File: src/rtl/ram3840_arbiter_if.sv
// ram3840_arbiter_if
// Requester-side command bundle for the two-port RAM arbiter.
//   req0/1, we0/1, addr0/1, wdata0/1 : command from port 0 (CPU) / port 1 (DMA)
//   gnt0/1                            : one-cycle pulse, command accepted
//   done0/1, err0/1                   : one-cycle completion pulse, err valid with done
//   rdata0/1                          : read data, valid with done, held until next done
// Handshake: a requester raises req with we/addr/wdata and holds all of them
// stable until it sees gnt; the command is accepted on the gnt pulse. It then
// waits for done (with err) before raising a new command. gnt and done are
// pulses, never levels, and the arbiter never back-pressures done.
`timescale 1ns/1ps
interface ram3840_arbiter_if;
   logic        req0;
   logic        req1;
   logic        we0;
   logic        we1;
   logic [11:0] addr0;
   logic [11:0] addr1;
   logic [15:0] wdata0;
   logic [15:0] wdata1;
   logic        gnt0;
   logic        gnt1;
   logic        done0;
   logic        done1;
   logic        err0;
   logic        err1;
   logic [15:0] rdata0;
   logic [15:0] rdata1;

   // Requester side
   modport master (
      output req0, req1, we0, we1, addr0, addr1, wdata0, wdata1,
      input  gnt0, gnt1, done0, done1, err0, err1, rdata0, rdata1
   );

   // Arbiter side
   modport slave (
      input  req0, req1, we0, we1, addr0, addr1, wdata0, wdata1,
      output gnt0, gnt1, done0, done1, err0, err1, rdata0, rdata1
   );
endinterface

File: src/rtl/ram3840_arbiter.sv
// ram3840_arbiter
// Round-robin arbiter/sequencer placing two requesters onto the single port of
// the 3840 x 16 banked RAM (NUM_BANKS banks of 256 words, bank = addr[11:8]).
// Ports:
//   clk, rst_n   : clock, asynchronous active-low reset
//   cmd          : requester command/response bundle (slave modport)
//   busy         : arbiter not in IDLE
//   mem_addr     : RAM address, held from ACCESS through WAIT
//   mem_in       : RAM write data
//   mem_load     : one-cycle write strobe
//   bank_load    : one-hot bank write enable, decode(addr[11:8]) & mem_load
//   mem_out      : RAM read data, valid RD_LAT cycles after mem_addr
//   dbg_state    : current FSM state (IDLE=0, ACCESS=1, WAIT=2, RESP=3)
`timescale 1ns/1ps
module ram3840_arbiter #(
   parameter int NUM_BANKS = 15,
   parameter int RD_LAT    = 1
) (
   input  logic                 clk,
   input  logic                 rst_n,
   ram3840_arbiter_if.slave     cmd,
   output logic                 busy,
   output logic [11:0]          mem_addr,
   output logic [15:0]          mem_in,
   output logic                 mem_load,
   output logic [NUM_BANKS-1:0] bank_load,
   input  logic [15:0]          mem_out,
   output logic [1:0]           dbg_state
);

   typedef enum logic [1:0] {IDLE = 2'd0, ACCESS = 2'd1, WAIT = 2'd2, RESP = 2'd3} state_t;

   // Index of the final WAIT cycle; unused when RD_LAT is 0 (WAIT is skipped).
   localparam logic [1:0] LAST_WAIT = 2'((RD_LAT > 0) ? RD_LAT - 1 : 0);

   state_t                 state, state_nx;
   logic                   last_q;     // port granted most recently
   logic                   port_q;     // port owning the command in flight
   logic                   we_q;
   logic                   oor_q;      // command address has no backing bank
   logic [1:0]             wait_cnt;

   logic                   win_valid;
   logic                   win_port;
   logic                   win_we;
   logic                   win_oor;
   logic [11:0]            win_addr;
   logic [15:0]            win_wdata;
   logic [NUM_BANKS-1:0]   win_dec;
   logic                   capture;

   assign busy      = (state != IDLE);
   assign dbg_state = state;

   // Next state, arbitration and read-capture decision.
   always_comb begin
      state_nx  = state;
      win_valid = 1'b0;
      win_port  = 1'b0;
      capture   = 1'b0;
      case (state)
         IDLE: begin
            if (cmd.req0 || cmd.req1) begin
               win_valid = 1'b1;
               // On a tie the port not granted last time wins.
               if (cmd.req0 && cmd.req1) win_port = ~last_q;
               else                      win_port = cmd.req1;
               state_nx = ACCESS;
            end
         end
         ACCESS: begin
            if (we_q || oor_q) begin
               state_nx = RESP;
            end else if (RD_LAT == 0) begin
               capture  = 1'b1;
               state_nx = RESP;
            end else begin
               state_nx = WAIT;
            end
         end
         WAIT: begin
            if (wait_cnt == LAST_WAIT) begin
               capture  = 1'b1;
               state_nx = RESP;
            end
         end
         RESP:    state_nx = IDLE;
         default: state_nx = IDLE;
      endcase
   end

   // Winning command mux and bank decode.
   always_comb begin
      win_we    = win_port ? cmd.we1    : cmd.we0;
      win_addr  = win_port ? cmd.addr1  : cmd.addr0;
      win_wdata = win_port ? cmd.wdata1 : cmd.wdata0;
      win_oor   = ({1'b0, win_addr[11:8]} >= 5'(NUM_BANKS));
      win_dec   = '0;
      for (int i = 0; i < NUM_BANKS; i++) begin
         win_dec[i] = (win_addr[11:8] == 4'(i));
      end
   end

   always_ff @(posedge clk or negedge rst_n) begin
      if (!rst_n) state <= IDLE;
      else        state <= state_nx;
   end

   // All strobes are registered so that reset clears them immediately.
   always_ff @(posedge clk or negedge rst_n) begin
      if (!rst_n) begin
         last_q     <= 1'b1;
         port_q     <= 1'b0;
         we_q       <= 1'b0;
         oor_q      <= 1'b0;
         wait_cnt   <= 2'd0;
         mem_addr   <= '0;
         mem_in     <= '0;
         mem_load   <= 1'b0;
         bank_load  <= '0;
         cmd.gnt0   <= 1'b0;
         cmd.gnt1   <= 1'b0;
         cmd.done0  <= 1'b0;
         cmd.done1  <= 1'b0;
         cmd.err0   <= 1'b0;
         cmd.err1   <= 1'b0;
         cmd.rdata0 <= '0;
         cmd.rdata1 <= '0;
      end else begin
         cmd.gnt0  <= win_valid & ~win_port;
         cmd.gnt1  <= win_valid &  win_port;
         mem_load  <= win_valid & win_we & ~win_oor;
         bank_load <= (win_valid && win_we && !win_oor) ? win_dec : '0;
         if (win_valid) begin
            last_q   <= win_port;
            port_q   <= win_port;
            we_q     <= win_we;
            oor_q    <= win_oor;
            mem_addr <= win_addr;
            mem_in   <= win_wdata;
         end
         wait_cnt  <= (state == WAIT) ? wait_cnt + 2'd1 : 2'd0;
         // RESP is only ever entered from ACCESS or WAIT, so this is a pulse.
         cmd.done0 <= (state_nx == RESP) & ~port_q;
         cmd.done1 <= (state_nx == RESP) &  port_q;
         cmd.err0  <= (state_nx == RESP) & ~port_q & oor_q;
         cmd.err1  <= (state_nx == RESP) &  port_q & oor_q;
         if (capture) begin
            if (port_q) cmd.rdata1 <= mem_out;
            else        cmd.rdata0 <= mem_out;
         end
      end
   end

endmodule

File: src/flat_wrapper.sv
// flat-port wrapper written by rule: the top's interface ports become plain ports
module ram3840_arbiter_flat 
#(
   parameter int NUM_BANKS = 15,
   parameter int RD_LAT    = 1
)
  (clk, rst_n, busy, mem_addr, mem_in, mem_load, bank_load, mem_out, dbg_state, cmd_req0, cmd_req1, cmd_we0, cmd_we1, cmd_addr0, cmd_addr1, cmd_wdata0, cmd_wdata1, cmd_gnt0, cmd_gnt1, cmd_done0, cmd_done1, cmd_err0, cmd_err1, cmd_rdata0, cmd_rdata1);
  ram3840_arbiter_if cmd_i ();
  input  logic clk;
  input  logic rst_n;
  output logic busy;
  output logic [11:0] mem_addr;
  output logic [15:0] mem_in;
  output logic mem_load;
  output logic [NUM_BANKS-1:0] bank_load;
  input  logic [15:0] mem_out;
  output logic [1:0] dbg_state;
  input wire logic [$bits(cmd_i.req0)-1:0] cmd_req0;
  input wire logic [$bits(cmd_i.req1)-1:0] cmd_req1;
  input wire logic [$bits(cmd_i.we0)-1:0] cmd_we0;
  input wire logic [$bits(cmd_i.we1)-1:0] cmd_we1;
  input wire logic [$bits(cmd_i.addr0)-1:0] cmd_addr0;
  input wire logic [$bits(cmd_i.addr1)-1:0] cmd_addr1;
  input wire logic [$bits(cmd_i.wdata0)-1:0] cmd_wdata0;
  input wire logic [$bits(cmd_i.wdata1)-1:0] cmd_wdata1;
  output wire logic [$bits(cmd_i.gnt0)-1:0] cmd_gnt0;
  output wire logic [$bits(cmd_i.gnt1)-1:0] cmd_gnt1;
  output wire logic [$bits(cmd_i.done0)-1:0] cmd_done0;
  output wire logic [$bits(cmd_i.done1)-1:0] cmd_done1;
  output wire logic [$bits(cmd_i.err0)-1:0] cmd_err0;
  output wire logic [$bits(cmd_i.err1)-1:0] cmd_err1;
  output wire logic [$bits(cmd_i.rdata0)-1:0] cmd_rdata0;
  output wire logic [$bits(cmd_i.rdata1)-1:0] cmd_rdata1;
  assign cmd_i.req0 = cmd_req0;
  assign cmd_i.req1 = cmd_req1;
  assign cmd_i.we0 = cmd_we0;
  assign cmd_i.we1 = cmd_we1;
  assign cmd_i.addr0 = cmd_addr0;
  assign cmd_i.addr1 = cmd_addr1;
  assign cmd_i.wdata0 = cmd_wdata0;
  assign cmd_i.wdata1 = cmd_wdata1;
  assign cmd_gnt0 = cmd_i.gnt0;
  assign cmd_gnt1 = cmd_i.gnt1;
  assign cmd_done0 = cmd_i.done0;
  assign cmd_done1 = cmd_i.done1;
  assign cmd_err0 = cmd_i.err0;
  assign cmd_err1 = cmd_i.err1;
  assign cmd_rdata0 = cmd_i.rdata0;
  assign cmd_rdata1 = cmd_i.rdata1;
  ram3840_arbiter #(.NUM_BANKS(NUM_BANKS), .RD_LAT(RD_LAT)) u_core (.clk(clk), .rst_n(rst_n), .cmd(cmd_i), .busy(busy), .mem_addr(mem_addr), .mem_in(mem_in), .mem_load(mem_load), .bank_load(bank_load), .mem_out(mem_out), .dbg_state(dbg_state));
endmodule
File: config.mk
export PLATFORM = ihp-sg13g2
export DESIGN_NAME = ram3840_arbiter_flat
export DESIGN_NICKNAME = d
export VERILOG_FILES = /design/src/rtl/ram3840_arbiter_if.sv /design/src/rtl/ram3840_arbiter.sv /design/src/flat_wrapper.sv
export SDC_FILE = /design/constraint.sdc
export NUM_CORES = 1
export LEC_CHECK = 0
export BUFFER_PORTS_ARGS = -buffer_cell sg13g2_buf_2
export CAP_MARGIN = 30
export CORE_MARGIN = 20
export CORE_UTILIZATION = 49
export DETAILED_ROUTE_END_ITERATION = 10
export PLACE_DENSITY_LB_ADDON = 0.15
export SYNTH_ARGS = -nofsm -noshare
export SYNTH_HDL_FRONTEND = slang
export SYNTH_SLANG_ARGS = --single-unit
File: constraint.sdc
create_clock -name clk -period 1.4 [get_ports clk]
set_input_delay 0.28 -clock clk [delete_from_list [all_inputs] [get_ports clk]]
set_output_delay 0.28 -clock clk [all_outputs]
set_load 0.05 [all_outputs]
==> out/summary.txt, run 1 <==
Run status -> complete, but fails checks
Failing checks -> max-fanout violations
Fin crit share -> 89.1%
IO Port Bufs -> 162
# placed instances -> 492
Largest net degree at the start of global routing -> 17
CTS Hold Bufs -> 0
Final wirelength -> 15.0 mm
Nets -> 589
Nature of the critical path endpoint -> flop
Post-synth top area cell -> dfrbpq_1
Final Skew -> 0.00695 ns
Post-Layout Inst Area -> 8930 µm²
CP startpoint kind -> flop
Num CTS Buffers -> 17
Worst VDD drop -> 14.8 mV
DP Area -> 8500 µm²
Critical path type -> flop to flop
Drt first pass iters -> 4
Final setup fails -> 0
Clock root buffer -> buf_4
CTS clk-pin slew, worst paths -> 0.03 ns
H-tree Lvls -> 4
Core area -> 13400 µm²
Data arrival time of the worst path -> 1.44 ns
Gr ovfl total -> 0
Post-CTS setup buffer count -> 0
Residual DRC -> 0
Sequential share of the synthesized area -> 63.8%
CP max stage delay -> 0.22 ns
Synth Instances -> 308
DP Worst Slack -> 0.107 ns
Max-cap violations -> 0
Vias/cell -> 5.59
Post-Layout Cell Count -> 515
Die height -> 159 µm
DP HPWL -> 12.3 mm
Fin Setup TNS -> 0 ns
Hold WC Path Type -> primary input to flop
Mapped Nets -> 386
Dominant cells by area after synthesis -> dfrbpq_1, mux2_1, a21oi_1, o21ai_1, nand2_1
Post-route ant nets -> 0
Final Hold Fails -> 0
Vias in the first global route -> 3173
Crit path cell chain -> nor2_2 > nand3_1 > inv_4 > buf_1 > buf_1 > nor2_1 > o21ai_1
Number of synthesized register bits -> 90
N_taps -> 0
Post_cts resized -> 0
Post-synth top area share -> 63.8%
Yosys synthesis warning count -> 1
Tot GR Track Use -> 8.15%
Vias -> 2878
Pwr Total -> 10.7 mW
Layout cell share with drive strength beyond 1 -> 38.4%
TritonCTS clock tree -> done
CP required -> 1.59 ns
Worst-path maximum fanout -> 8
Lkg Pwr -> 350 nW
1st-iter DRT viols -> 121
Ant. Diodes -> 0
Minimum clock period -> 1.25 ns
First-pass GRT wire length -> 22.8 mm
Unrepaired setup endpoints after global routing -> false
Final core utilization -> 66.4%
# rows -> 30
Syn Area/Cell -> 22.4 µm²
Initial Util -> 51.4%
Pin slew with the least headroom to its limit -> 0.281 ns
Die area -> 25200 µm²
Die W -> 159 µm
Clk sinks -> 90
Final setup margin -> 0.152 ns
Cell mode on critical path -> buf_1
Library cells used by synthesis -> 30
Max-fanout violation count -> 1
# IOs -> 163
Worst hold slack -> 0.145 ns
Power Density -> 1190 nW/µm²
CTS max path bufs -> 2
P&R area growth vs syn -> 29.2%
Initial antenna violation count -> 0
Avg WL per Cell -> 29.1 µm
Slowest-stage cell, CP -> dfrbpq_1
Relative slew slack -> 88.8%
GP Congestion -> 0.590
Worst-Skew Late Latency -> 0.33 ns
Max-slew violations -> 0
Fmax -> 801 MHz
Post-Syn Area -> 6910 µm²
-- critical path, delay by kind of cell, from the launching register on --
kind	cells	cell delay, ns
AO/OA/AOI/OAI	1	0.11
buffers and inverters	3	0.39
flip-flops	1	0.22
AND/OR/NAND/NOR	3	0.38
-- flip-flops by register name (all words and copies together) (netlist names), 2 cells and up --
register           count
u_core.wait_cnt        2
u_core.cmd.rdata0     16
u_core.mem_in         16
u_core.dbg_state       2
u_core.bank_load      15
u_core.mem_addr       12
u_core.cmd.rdata1     16
-- Yosys cell counts, drive strengths merged --
master,number
or3,1
dfrbpq,90
a21o,5
nand2b,8
xnor2,1
nand4,3
or2,3
nor2b,2
a22oi,3
o21ai,22
nand2,23
mux2,55
and3,2
inv,7
nor3,7
and4,1
and2,4
nor2,22
xor2,1
nand3b,1
buf,16
nand3,4
a21oi,27
-- logic make-up (layout without fill, tap and decap cells) --
| family | Yosys count | in the layout | share of synthesized area (%) |
|---|---|---|---|
| flip-flops | 90 | 90 | 63.8 |
| AO/OA/AOI/OAI | 57 | 57 | 7.82 |
| AND/OR/NAND/NOR | 81 | 81 | 10.0 |
| buffers and inverters | 23 | 230 | 3.31 |
| multiplexers | 55 | 55 | 14.6 |
| XOR/XNOR | 2 | 2 | 0.420 |
-- where the power goes --
part / internal [mW] / switching (mW) / total [mW]
clock network: 0.873 / 0.608 / 1.48
registers: 4.89 / 0.340 / 5.23
logic: 1.39 / 2.56 / 3.95
-- cell usage in the layout (no fill, tap or decap), drive strengths merged, types with 7 or more instances in the layout --
master / n
inv: 13
o21ai: 22
nor2: 22
buf: 217
mux2: 55
a21oi: 27
nand2b: 8
nor3: 7
dfrbpq: 90
nand2: 23
-- area by class of cell --
cell class | count | area, µm²
fillers | 622 | 4520
inverters | 7 | 43.5
repair buffers | 200 | 1780
clock inverters | 6 | 32.7
flip-flops and latches | 90 | 4410
multi-input cells | 195 | 2270
clock buffers | 17 | 392
-- metal layers --
layer	up-vias	GRT usage [%]	wire length (µm)
Metal1	1548	-	-
Metal2	1300	20.0	7770
Metal3	30	13.4	6950
Metal4	0	0	235
Metal5	-	0	0
-- worst paths after layout --
kind | start | endpoint | slack (ns) | depth (start not counted)
hold / removal | mem_out[15] | u_core.cmd.rdata0[15] | 0.15 | 2
max in group asynchronous | rst_n | u_core.cmd.rdata1[9] | 0.81 | 3
setup reg to reg | u_core.dbg_state[1] | u_core.mem_in[10] | 0.15 | 7
setup / recovery | u_core.dbg_state[1] | u_core.mem_in[10] | 0.15 | 7
min in group asynchronous | rst_n | u_core.mem_in[4] | 0.19 | 1
hold reg to reg | u_core.mem_addr[3] | u_core.mem_addr[3] | 0.28 | 2
Power figures use the tool's default switching activity.
==> run 2: changes to the inputs <==
--- a/config.mk
+++ b/config.mk
@@ -5,11 +5,11 @@
 export SDC_FILE = /design/constraint.sdc
 export NUM_CORES = 1
 export LEC_CHECK = 0
-export BUFFER_PORTS_ARGS = -buffer_cell sg13g2_buf_2
 export CAP_MARGIN = 30
 export CORE_MARGIN = 20
-export CORE_UTILIZATION = 49
+export CORE_UTILIZATION = 55
 export DETAILED_ROUTE_END_ITERATION = 10
+export DONT_BUFFER_PORTS = 1
 export PLACE_DENSITY_LB_ADDON = 0.15
 export SYNTH_ARGS = -nofsm -noshare
 export SYNTH_HDL_FRONTEND = slang
==> out/summary.txt, run 2 (synthesized netlist as in run 1, its figures left out) <==
Run status -> complete, but fails checks
Failing checks -> max-fanout violations
First-pass GRT wire length -> 19.3 mm
Pin slew with the least headroom to its limit -> 0.294 ns
Max-fanout violation count -> 1
Worst-path maximum fanout -> 8
Die W -> 152 µm
Die height -> 152 µm
Max-cap violations -> 0
Unrepaired setup endpoints after global routing -> false
CP max stage delay -> 0.23 ns
Lkg Pwr -> 329 nW
Pwr Total -> 9.92 mW
Largest net degree at the start of global routing -> 91
Layout cell share with drive strength beyond 1 -> 8.50%
DP HPWL -> 10.4 mm
Worst VDD drop -> 18.4 mV
Biggest regs -> u_core.cmd.rdata0: 16 flops, u_core.cmd.rdata1: 16 flops, u_core.mem_in: 16 flops
Minimum clock period -> 1.25 ns
Final wirelength -> 13.2 mm
Commonest non-fill, non-tap cell in the layout -> dfrbpq_1
Metal3 usage -> 13.2%
Worst-Skew Late Latency -> 0.33 ns
Ant. Diodes -> 0
Most frequent cells in the layout -> dfrbpq_1, mux2_1, a21oi_1, buf_1, nand2_1
1st-iter DRT viols -> 116
Final setup margin -> 0.150 ns
Gr ovfl total -> 0
Residual DRC -> 0
Vias -> 2296
CP startpoint kind -> flop
Data arrival time of the worst path -> 1.44 ns
# placed instances -> 317
Critical path type -> flop to flop
Avg WL per Cell -> 38.6 µm
Crit path cell chain -> nor2_2 > nand3_1 > inv_4 > buf_1 > mux2_1 > nor3_1
Relative slew slack -> 88.3%
Slowest-stage cell, CP -> mux2_1
Power Density -> 1350 nW/µm²
Final Skew -> 0.00782 ns
Clk sinks -> 90
Nets -> 415
P&R area growth vs syn -> 6.22%
CTS max path bufs -> 2
Nature of the critical path endpoint -> flop
# rows -> 28
CP required -> 1.59 ns
Fin crit share -> 89.3%
Drt first pass iters -> 4
Final setup fails -> 0
CTS clk-pin slew, worst paths -> 0.04 ns
Num CTS Buffers -> 17
Clock root buffer -> buf_4
IO Port Bufs -> 0
Initial Util -> 58.4%
GR Util Metal2 -> 18.2%
Busiest grt layer -> Metal2
H-tree Lvls -> 4
WP buf/inv -> 2
Vias in the first global route -> 2456
Initial antenna violation count -> 0
Fmax -> 800 MHz
GR Layer Usage Metal4 -> 0%
Final Hold Fails -> 0
CTS Hold Bufs -> 0
Core area -> 11800 µm²
Fin Setup TNS -> 0 ns
TritonCTS clock tree -> done
DP Worst Slack -> 0.0902 ns
N_taps -> 0
Tot GR Track Use -> 7.72%
GP Congestion -> 0.598
# IOs -> 163
Vias/cell -> 6.73
Die area -> 23100 µm²
Hold WC Path Type -> primary input to asynchronous set/reset pin
Post-Layout Cell Count -> 341
Crit path max-delay family -> simple AND/OR/NAND/NOR gates
Post-route ant nets -> 0
Max-slew violations -> 0
run 2: cell types whose count changed in the layout (fill, tap and decap cells not counted), sizes merged:
cell,delta
buf,-174
run 2: final cells by class:
type	instances	area, µm²
clock buffer	17	392
multi-input combinational	195	2270
timing repair buffer	26	191
fill	560	4500
clock inverter	6	32.7
inverter	7	43.5
sequential	90	4410
run 2: worst reg2reg max path, stage by stage, from the launching register on:
cell and delay [ns]:
dfrbpq_1 0.21, nor2_2 0.14, nand3_1 0.19, inv_4 0.09
buf_1 0.15, mux2_1 0.23, nor3_1 0.12
run 2: final timing paths:
kind / from / end / slack [ns] / cells past startpoint
setup / recovery: u_core.dbg_state[0] / u_core.bank_load[6] / 0.15 / 6
hold / removal: rst_n / u_core.mem_in[5] / 0.05 / 0
setup reg to reg: u_core.dbg_state[0] / u_core.bank_load[6] / 0.15 / 6
hold reg to reg: u_core.wait_cnt[0] / u_core.wait_cnt[0] / 0.30 / 1
max in group asynchronous: rst_n / u_core.cmd.rdata1[2] / 1.24 / 0
min in group clk: mem_out[12] / u_core.cmd.rdata1[12] / 0.07 / 1
run 2: power by group:
| group | internal, mW | switching, mW |
|---|---|---|
| logic | 0.840 | 0.732 |
| registers | 4.90 | 1.96 |
| clock network | 0.873 | 0.621 |
| total | 6.61 | 3.31 |
run 2: per-stage QoR:
stage / instance area, µm² / hold WS [ns] / util (%)
after floorplan: 6910 / 0.265 / -
after global placement: 6910 / 0.278 / 58.3
after detailed placement: 6910 / 0.292 / 58.3
after CTS: 7330 / 0.0548 / 61.9
after global routing: 7340 / 0.0277 / 62.0
final: 7340 / 0.0514 / 62.0
run 2: routing by layer:
metal | vias up | wire, µm
Metal1 | 1200 | -
Metal5 | - | 0
Metal3 | 16 | 6440
Metal4 | 0 | 101
Metal2 | 1080 | 6630
run 2: timing repair:
action	4_1_cts	5_1_grt
endpoints found under the setup margin	0	12
gates resized for setup	0	1
setup buffers	0	1
==> run 3: changes to the inputs <==
--- a/config.mk
+++ b/config.mk
@@ -5,6 +5,7 @@
 export SDC_FILE = /design/constraint.sdc
 export NUM_CORES = 1
 export LEC_CHECK = 0
+export ABC_AREA = 1
 export CAP_MARGIN = 30
 export CORE_MARGIN = 20
 export CORE_UTILIZATION = 55
==> out/summary.txt, run 3 <==
Clock root buffer -> buf_4
Initial antenna violation count -> 0
Final Skew -> 0.00401 ns
Mapped Nets -> 465
Worst-Skew Late Latency -> 0.33 ns
Nets -> 499
Sequential share of the synthesized area -> 64.8%
Post-Layout Inst Area -> 7300 µm²
Hold WC Path Type -> primary input to asynchronous set/reset pin
Worst Setup SP -> u_core.dbg_state[1]
Dominant cells by area after synthesis -> dfrbpq_1, o21ai_1, nand2_1, nor2_1, inv_1
Power Density -> 1330 nW/µm²
N_taps -> 0
Core area -> 11700 µm²
Vias -> 2606
DP HPWL -> 10.5 mm
Drt first pass iters -> 4
Ant. Diodes -> 0
Yosys synthesis warning count -> 1
Fin crit share -> 89.9%
Clk sinks -> 90
DR WL Metal4 -> 57 µm
Post-Syn Area -> 6800 µm²
Final wirelength -> 13.2 mm
Vias in the first global route -> 2669
Pin slew with the least headroom to its limit -> 0.314 ns
Worst R2R Setup Slack -> 0.14 ns
Final Hold Fails -> 0
Lkg Pwr -> 318 nW
DP Area -> 6860 µm²
Max-cap violations -> 0
# IOs -> 163
Data arrival time of the worst path -> 1.46 ns
Post-Layout Cell Count -> 425
Final setup fails -> 0
Number of synthesized register bits -> 90
Routed Metal2 length -> 7.10 mm
Die area -> 22900 µm²
Run status -> complete, but fails checks
Commonest non-fill, non-tap cell in the layout -> dfrbpq_1
# placed instances -> 400
Unrepaired setup endpoints after global routing -> false
Biggest regs -> u_core.cmd.rdata0: 16 flops, u_core.cmd.rdata1: 16 flops, u_core.mem_in: 16 flops
Final setup margin -> 0.141 ns
Crit path cell chain -> nor2_2 > inv_1 > nor2_2 > buf_1 > buf_1 > nor2_1 > o21ai_1
Syn Area/Cell -> 17.6 µm²
Tot GR Track Use -> 7.78%
Fin Setup TNS -> 0 ns
CP max stage delay -> 0.22 ns
Vias/cell -> 6.13
Library cells used by synthesis -> 23
CP required -> 1.60 ns
Fill count -> 590
Most common cell in the netlist -> dfrbpq_1
1st-iter DRT viols -> 132
Reg-to-reg startpoint -> u_core.dbg_state[1]
H-tree Lvls -> 4
Post-synth top area cell -> dfrbpq_1
Most frequent cells in the layout -> dfrbpq_1, nand2_1, o21ai_1, inv_1, nor2_1
Nature of the critical path endpoint -> flop
Fmax -> 794 MHz
Residual DRC -> 0
First-pass GRT wire length -> 19.5 mm
TritonCTS clock tree -> done
CP startpoint kind -> flop
DP Worst Slack -> 0.115 ns
Initial Util -> 58.0%
Minimum clock period -> 1.26 ns
Slowest-stage cell, CP -> dfrbpq_1
Failing checks -> max-fanout violations
Die height -> 151 µm
Synth Flop Type -> dfrbpq_1
Worst VDD drop -> 10.5 mV
Relative slew slack -> 87.5%
Metal3 Routed Length -> 6.07 mm
P&R area growth vs syn -> 7.31%
Largest net degree at the start of global routing -> 91
Max-slew violations -> 0
Avg WL per Cell -> 31.1 µm
Post-synth top area share -> 64.8%
Top post-synthesis cells by count -> dfrbpq_1, nand2_1, o21ai_1, nor2_1, inv_1
Pwr Total -> 9.70 mW
# rows -> 28
Critical path type -> flop to flop
GP Congestion -> 0.602
Post-route ant nets -> 0
IO Port Bufs -> 0
Gr ovfl total -> 0
CTS clk-pin slew, worst paths -> 0.03 ns
Synth Instances -> 387
Layout cell share with drive strength beyond 1 -> 6.82%
Die W -> 151 µm
Num CTS Buffers -> 17
CTS max path bufs -> 2
Max-fanout violation count -> 1
Worst-path maximum fanout -> 8
run 3: stage by stage:
| step | utilization, % | hold slack [ns] |
|---|---|---|
| 4_1_cts | 62.1 | 0.0433 |
| 3_5_place_dp | 58.5 | 0.284 |
| 3_3_place_gp | 58.5 | 0.279 |
| 2_1_floorplan | - | 0.259 |
| 6_report | 62.2 | 0.0502 |
| 5_1_grt | 62.2 | 0.0400 |
run 3: kinds of logic (layout without fill, tap and decap cells):
logic type | count (synthesis) | after routing | synth area share, %
AOI/OAI and AO/OA | 85 | 85 | 11.5
xor gates and xnor gates | 2 | 2 | 0.427
buffers and inverters | 56 | 94 | 5.60
DFF | 90 | 90 | 64.8
and+or+nand+nor | 154 | 154 | 17.7
run 3: area by class of cell:
cell class	instances	area [µm²]	share of cell area, %
Clock inverter	6	32.7	0.447
Multi-Input combinational cell	241	2010	27.6
Timing Repair Buffer	34	249	3.40
Sequential cell	90	4410	60.4
Inverter	37	205	2.81
Clock buffer	17	392	5.37
run 3: report_power, final:
group | internal (mW) | total, mW | switching [mW]
sequential | 4.88 | 6.76 | 1.88
combinational | 0.504 | 1.45 | 0.946
clock | 0.874 | 1.49 | 0.618
total | 6.25 | 9.70 | 3.44
run 3: metal layers:
metal / part of all wire (%) / GRT usage, %
Metal3: 46 / 12.3
Metal5: 0 / 0
Metal2: 54 / 19.7
Metal4: 0.43 / 0
run 3: final timing paths:
| check | endpoint | depth (start not counted) |
|---|---|---|
| max | u_core.mem_in[9] | 7 |
| min | u_core.mem_addr[2] | 0 |
| max reg2reg | u_core.mem_in[9] | 7 |
| min reg2reg | u_core.cmd.done0 | 1 |
| max in group asynchronous | u_core.mem_in[4] | 0 |
| min in group clk | u_core.mem_in[1] | 2 |
run 3: timing repair:
item | CTS | global route
gates resized for setup | 0 | 0
setup buffers | 0 | 2
hold endpoints to repair | 0 | 0
hold buffers | 0 | 0
endpoints found under the setup margin | 0 | 7
run 3: worst max-delay path, delay by kind of cell, from the launching register on:
family                 cells  cell delay (ns)
AO/OA/AOI/OAI              1             0.09
buffers and inverters      3             0.48
flip-flops                 1             0.22
AND/OR/NAND/NOR            3             0.33
